`src/rtl/hd_fifo_pkg.sv`:
```
// Shared defaults and handshake helpers for the HD valid/ready family.
package hd_fifo_pkg;

   localparam int DEF_DATA_WIDTH = 16;
   localparam int DEF_DEPTH      = 4;

   // A beat transfers only when both sides agree at the same edge.
   function automatic logic hs_fire(input logic v, input logic r);
      return v && r;
   endfunction

endpackage

```
`src/rtl/hd_ram.sv`:
```
// DEPTH x DATA_WIDTH register array: one synchronous write port, one asynchronous read port.
module hd_ram #(
   parameter  int DATA_WIDTH = 16,
   parameter  int DEPTH      = 4,
   localparam int AW         = $clog2(DEPTH)
) (
   input  logic                  clk,
   input  logic                  we,
   input  logic [AW-1:0]         waddr,
   input  logic [DATA_WIDTH-1:0] wdata,
   input  logic [AW-1:0]         raddr,
   output logic [DATA_WIDTH-1:0] rdata
);

   // Storage is deliberately not reset; the control logic never exposes stale entries.
   logic [DATA_WIDTH-1:0] mem [DEPTH];

   always_ff @(posedge clk) begin
      if (we) mem[waddr] <= wdata;
   end

   assign rdata = mem[raddr];

endmodule

```
`src/rtl/hd_fifo.sv`:
```
// DEPTH-entry valid/ready FIFO with occupancy reporting.
// Optional same-cycle bypass when empty: define HD_FIFO_BYPASS_EN.
module hd_fifo
   import hd_fifo_pkg::*;
#(
   parameter  int DATA_WIDTH = DEF_DATA_WIDTH,
   parameter  int DEPTH      = DEF_DEPTH,
   localparam int CNT_W      = $clog2(DEPTH + 1)
) (
   input  logic                  clk,
   input  logic                  rst,
   input  logic                  valid,
   input  logic [DATA_WIDTH-1:0] data_src,
   output logic                  ready_output,
   output logic                  valid_output,
   output logic [DATA_WIDTH-1:0] data_dest,
   input  logic                  ready,
   output logic [CNT_W-1:0]      count,
   output logic                  full,
   output logic                  empty
);

   localparam int PTR_W = $clog2(DEPTH);

   logic [PTR_W-1:0]      wr_ptr, rd_ptr;
   logic [DATA_WIDTH-1:0] rdata;
   logic                  push, pop, bypass;

   assign full  = (count == CNT_W'(DEPTH));
   assign empty = (count == '0);

   // rst gating keeps any beat from being accepted or offered while reset is held.
   assign ready_output = !full && !rst;

`ifdef HD_FIFO_BYPASS_EN
   assign bypass = empty && valid && ready && !rst;
`else
   assign bypass = 1'b0;
`endif

   assign valid_output = (!empty || bypass) && !rst;
   assign push         = hs_fire(valid, ready_output) && !bypass;
   assign pop          = hs_fire(valid_output, ready) && !bypass;
   assign data_dest    = bypass ? data_src : (empty ? '0 : rdata);

   always_ff @(posedge clk) begin
      if (rst) begin
         count  <= '0;
         wr_ptr <= '0;
         rd_ptr <= '0;
      end else begin
         if (push) wr_ptr <= wr_ptr + PTR_W'(1);
         if (pop)  rd_ptr <= rd_ptr + PTR_W'(1);
         case ({push, pop})
            2'b10:   count <= count + CNT_W'(1);
            2'b01:   count <= count - CNT_W'(1);
            default: count <= count;
         endcase
      end
   end

   hd_ram #(
      .DATA_WIDTH(DATA_WIDTH),
      .DEPTH     (DEPTH)
   ) u_ram (
      .clk  (clk),
      .we   (push),
      .waddr(wr_ptr),
      .wdata(data_src),
      .raddr(rd_ptr),
      .rdata(rdata)
   );

endmodule

```
`config.mk`:
```
export PLATFORM = ihp-sg13g2
export DESIGN_NAME = hd_fifo
export DESIGN_NICKNAME = d
export VERILOG_FILES = /design/src/rtl/hd_fifo_pkg.sv /design/src/rtl/hd_ram.sv /design/src/rtl/hd_fifo.sv
export SDC_FILE = /design/constraint.sdc
export NUM_CORES = 1
export LEC_CHECK = 0
export ABC_CLOCK_PERIOD_IN_PS = 1000
export BUFFER_PORTS_ARGS = -buffer_cell sg13g2_buf_2
export CORE_ASPECT_RATIO = 1.25
export CORE_MARGIN = 22
export CORE_UTILIZATION = 44
export CTS_CLUSTER_SIZE = 6
export DETAILED_ROUTE_END_ITERATION = 10
export PLACE_DENSITY = 0.66
export RECOVER_POWER = 25
export SYNTH_ARGS = -nofsm -noshare
export SYNTH_HDL_FRONTEND = slang
export SYNTH_SLANG_ARGS = --single-unit
```
`constraint.sdc`:
```
create_clock -name clk -period 1 [get_ports clk]
set_input_delay 0.25 -clock clk [delete_from_list [all_inputs] [get_ports clk]]
set_output_delay 0.25 -clock clk [all_outputs]
set_load 0.005 [all_outputs]
```
==> flow_metrics.py <==
metrics = {
    "drt": {
        "metal4_length_um": 55,
        "drc": 0,
        "drt_iter0_markers": 103,
        "dr_total_vias": 2033,
        "via_per_inst": 5.147,
        "postRouteAntennaNets": 0,
        "dr.pass1.iters": 4,
        "drt-total-wl_um": 10000,
        "wl_per_cell_um": 25.32,
        "drt-metal2-wl_um": 5787,
        "wl_metal3_um": 4159,
    },
    "synth": {
        "synth_cells": 233,
        "synth_ff_type": "dfrbpq_1",
        "synth_most_common_cell": "dfrbpq_1",
        "yosysSeqAreaShare_pct": 57.30,
        "ys_ff_latch": 73,
        "synth_top_cell_by_area": "dfrbpq_1",
        "avgSynthCellArea_um2": 26.79,
        "synth.distinct_cells": 29,
        "synth_area_um2": 6242,
        "synth_warnings": 1,
        "synth_area_leaders": "dfrbpq_1, mux2_1, mux4_1",
        "synth_common_cells": "dfrbpq_1, mux2_1, nor2b_1",
        "yosysTopAreaCellShare_pct": 57.30,
    },
    "sta": {
        "rsz0062_at_grt": "yes",
        "final-max-slew-violation-count": 0,
        "relSlewSlack_pct": 92.51,
        "hold_violations": 0,
        "fin_crit_sh_pct": 129.3,
        "worst_pin_slew_ns": 0.1879,
        "max_freq_mhz": 773.2,
        "fin_crit_ns": 1.293,
        "setup_viol": 85,
        "finClkSkew_ns": 0.004442,
        "timing.final.ws_setup_ns": -0.2933,
        "drv_fanout": 1,
    },
    "final_layout": {
        "final_layout_size_suffix_gt1_share_pct": 26.58,
        "syn_to_final_growth_pct": 27.50,
        "multiInputGateArea_um2": 2391,
        "nets": 410,
        "ff_latch_area_um2": 3583,
        "stdcell_area_um2": 7958,
        "fillCellCount": 717,
        "antenna_cells": 0,
    },
    "critical_path": {
        "crit_chain": "buf_8, mux4_1, nor2b_1, buf_2",
        "critPathMaxStageDelay_ns": 0.24,
        "end_kind": "primary output",
        "worstPathRequired_ns": 0.75,
        "cp.buffers_inverters": 2,
        "crit_fanout": 8,
        "crit_type": "register to primary output",
        "critical-path-top-delay-family": "multiplexers",
        "crit_arrival_ns": 1.04,
        "slowest_stage": "mux4_1",
        "startpoint_type": "register",
    },
    "grt": {
        "antenna_found_initial": 0,
        "grt_overflow_total": 0,
        "grt_pass1_vias": 2361,
        "grt_max_degree": 17,
        "gr-usage-all-layers_pct": 5.537,
        "grt_pass1_wl_um": 15790,
    },
    "power": {
        "vdd_ir_drop_max_uv": 15110,
        "total_leakage_power_nw": 439.2,
        "power_w": 0.008211,
        "p_per_area_nw_per_um2": 1032,
    },
    "floorplanning": {
        "n_tap_cell": 0,
        "placementRows": 35,
        "io_pins": 43,
        "fp.dieH_um": 177.2,
        "dieArea_um2": 26670,
        "die_x_um": 150.5,
        "start_util_pct": 44.47,
        "coreArea_um2": 14030,
    },
    "clocking": {
        "holdBufCountCts": 0,
        "cts_tree": "done",
        "clock_path_buffers": 2,
        "cts_buffers": 17,
        "cts_sinks": 73,
        "cts-htree-levels": 4,
        "cts-root-buf": "buf_4",
        "clk_pin_slew_ns": 0.03,
        "clk-insertion-delay-late_ns": 0.33,
    },
    "placed_design": {
        "port-buffer-count": 42,
        "place_congestion": 0.4720,
        "dp_hpwl_um": 7637,
        "placed_cell_area_um2": 7272,
    },
    "job": {
        "drv_cap": 0,
    },
    "status": {
        "status": "finished with violations",
        "violations": "max-fanout violations, negative setup slack",
    },
    "hold_path": {
        "hold_class": "input port to register",
    },
}
[what timing repair did]
action	CTS	global route
setup endpoints to repair	84	86
pin swaps	1	2
endpoints found under the hold margin	0	0
resized for setup	21	16
setup buffers	5	1
[report_power, final]
part	total, W	internal (W)	switching [W]
clock	0.00199	0.00122	0.000769
combinational	0.00106	0.000756	0.000306
sequential	0.00516	0.00491	0.000248
total	0.00821	0.00689	0.00132
[area by class of cell]
cell class,count,share of cell area (%)
sequential,73,45.03
multi-input combinational,139,30.05
timing repair buffer,82,12.59
tie,73,6.658
clock buffer,17,4.925
clock inverter,7,0.4788
inverter,4,0.2736
[per-layer routing]
| layer | vias up | track usage [%] | part of all wire, % |
|---|---|---|---|
| Metal1 | 1163 | - | - |
| Metal3 | 8 | 8.378 | 42 |
| Metal2 | 862 | 14.45 | 58 |
| Metal5 | - | 0 | 0 |
| Metal4 | 0 | 0 | 0.55 |
[placed cells by master (no fill, tap or decap), types with 3 or more instances in the layout]
| cell type | Yosys | routed |
|---|---|---|
| nor2_1 | 11 | 10 |
| buf_1 | 5 | 14 |
| buf_2 | 1 | 49 |
| inv_1 | 4 | 11 |
| nor2b_1 | 20 | 18 |
| mux4_1 | 16 | 16 |
| dfrbpq_1 | 73 | 69 |
| tiehi | 1 | 73 |
| buf_4 | 4 | 5 |
| nor2b_2 | 1 | 3 |
| mux2_1 | 58 | 58 |
| dfrbpq_2 | 0 | 4 |
| mux2_2 | 7 | 7 |
| buf_8 | 5 | 29 |
[worst register-to-register path, delay by kind of cell (launching register included)]
family                 cells  stage delay (ns)
multiplexers               1             0.13
buffers and inverters      4             0.40
flip-flops                 1             0.19
AO/OA/AOI/OAI              1             0.12
AND/OR/NAND/NOR            2             0.25
[final timing paths]
check / from / to / slack [ns] / depth (start not counted)
max: register / data_dest[13] / -0.29 / 4
min: data_src[4] / u_ram.mem[0][4]$_DFFE_PP_ / 0.13 / 2
max reg2reg: count[2]$_SDFFE_PP0P_ / u_ram.mem[0][9]$_DFFE_PP_ / -0.20 / 8
min reg2reg: u_ram.mem[3][8]$_DFFE_PP_ / u_ram.mem[3][8]$_DFFE_PP_ / 0.32 / 1
[cells by family (layout without fill, tap and decap cells)]
group,after synthesis,after routing,share of synthesized area (%)
buffers and inverters,20,110,4.622
other,1,73,0.1163
AOI/OAI and AO/OA,7,7,1.279
and+or+nand+nor,48,48,7.122
xor gates and xnor gates,3,3,0.6977
muxes,81,81,28.87
DFF,73,73,57.30
[sequential cells by signal, summed over array words and instances (netlist names), named ones only]
register   count
wr_ptr         2
u_ram.mem     64
count          3
rd_ptr         2
[per-stage QoR]
stage          setup WS, ns  std cells  hold slack, ns  setup TNS, ns  util (%)
3_5_place_dp        -0.1332        367          0.3106         -6.225     51.82
3_3_place_gp        -0.1111        367          0.3086         -5.748     51.82
6_report            -0.2933        395          0.1344         -15.41     56.70
5_1_grt             -0.3771        395          0.1086         -20.39     56.70
2_1_floorplan     -0.003778        305          0.2972       -0.03778         -
4_1_cts             -0.3255        395          0.1191         -14.85     55.90
Note: power is estimated with default switching activity, not from simulation.
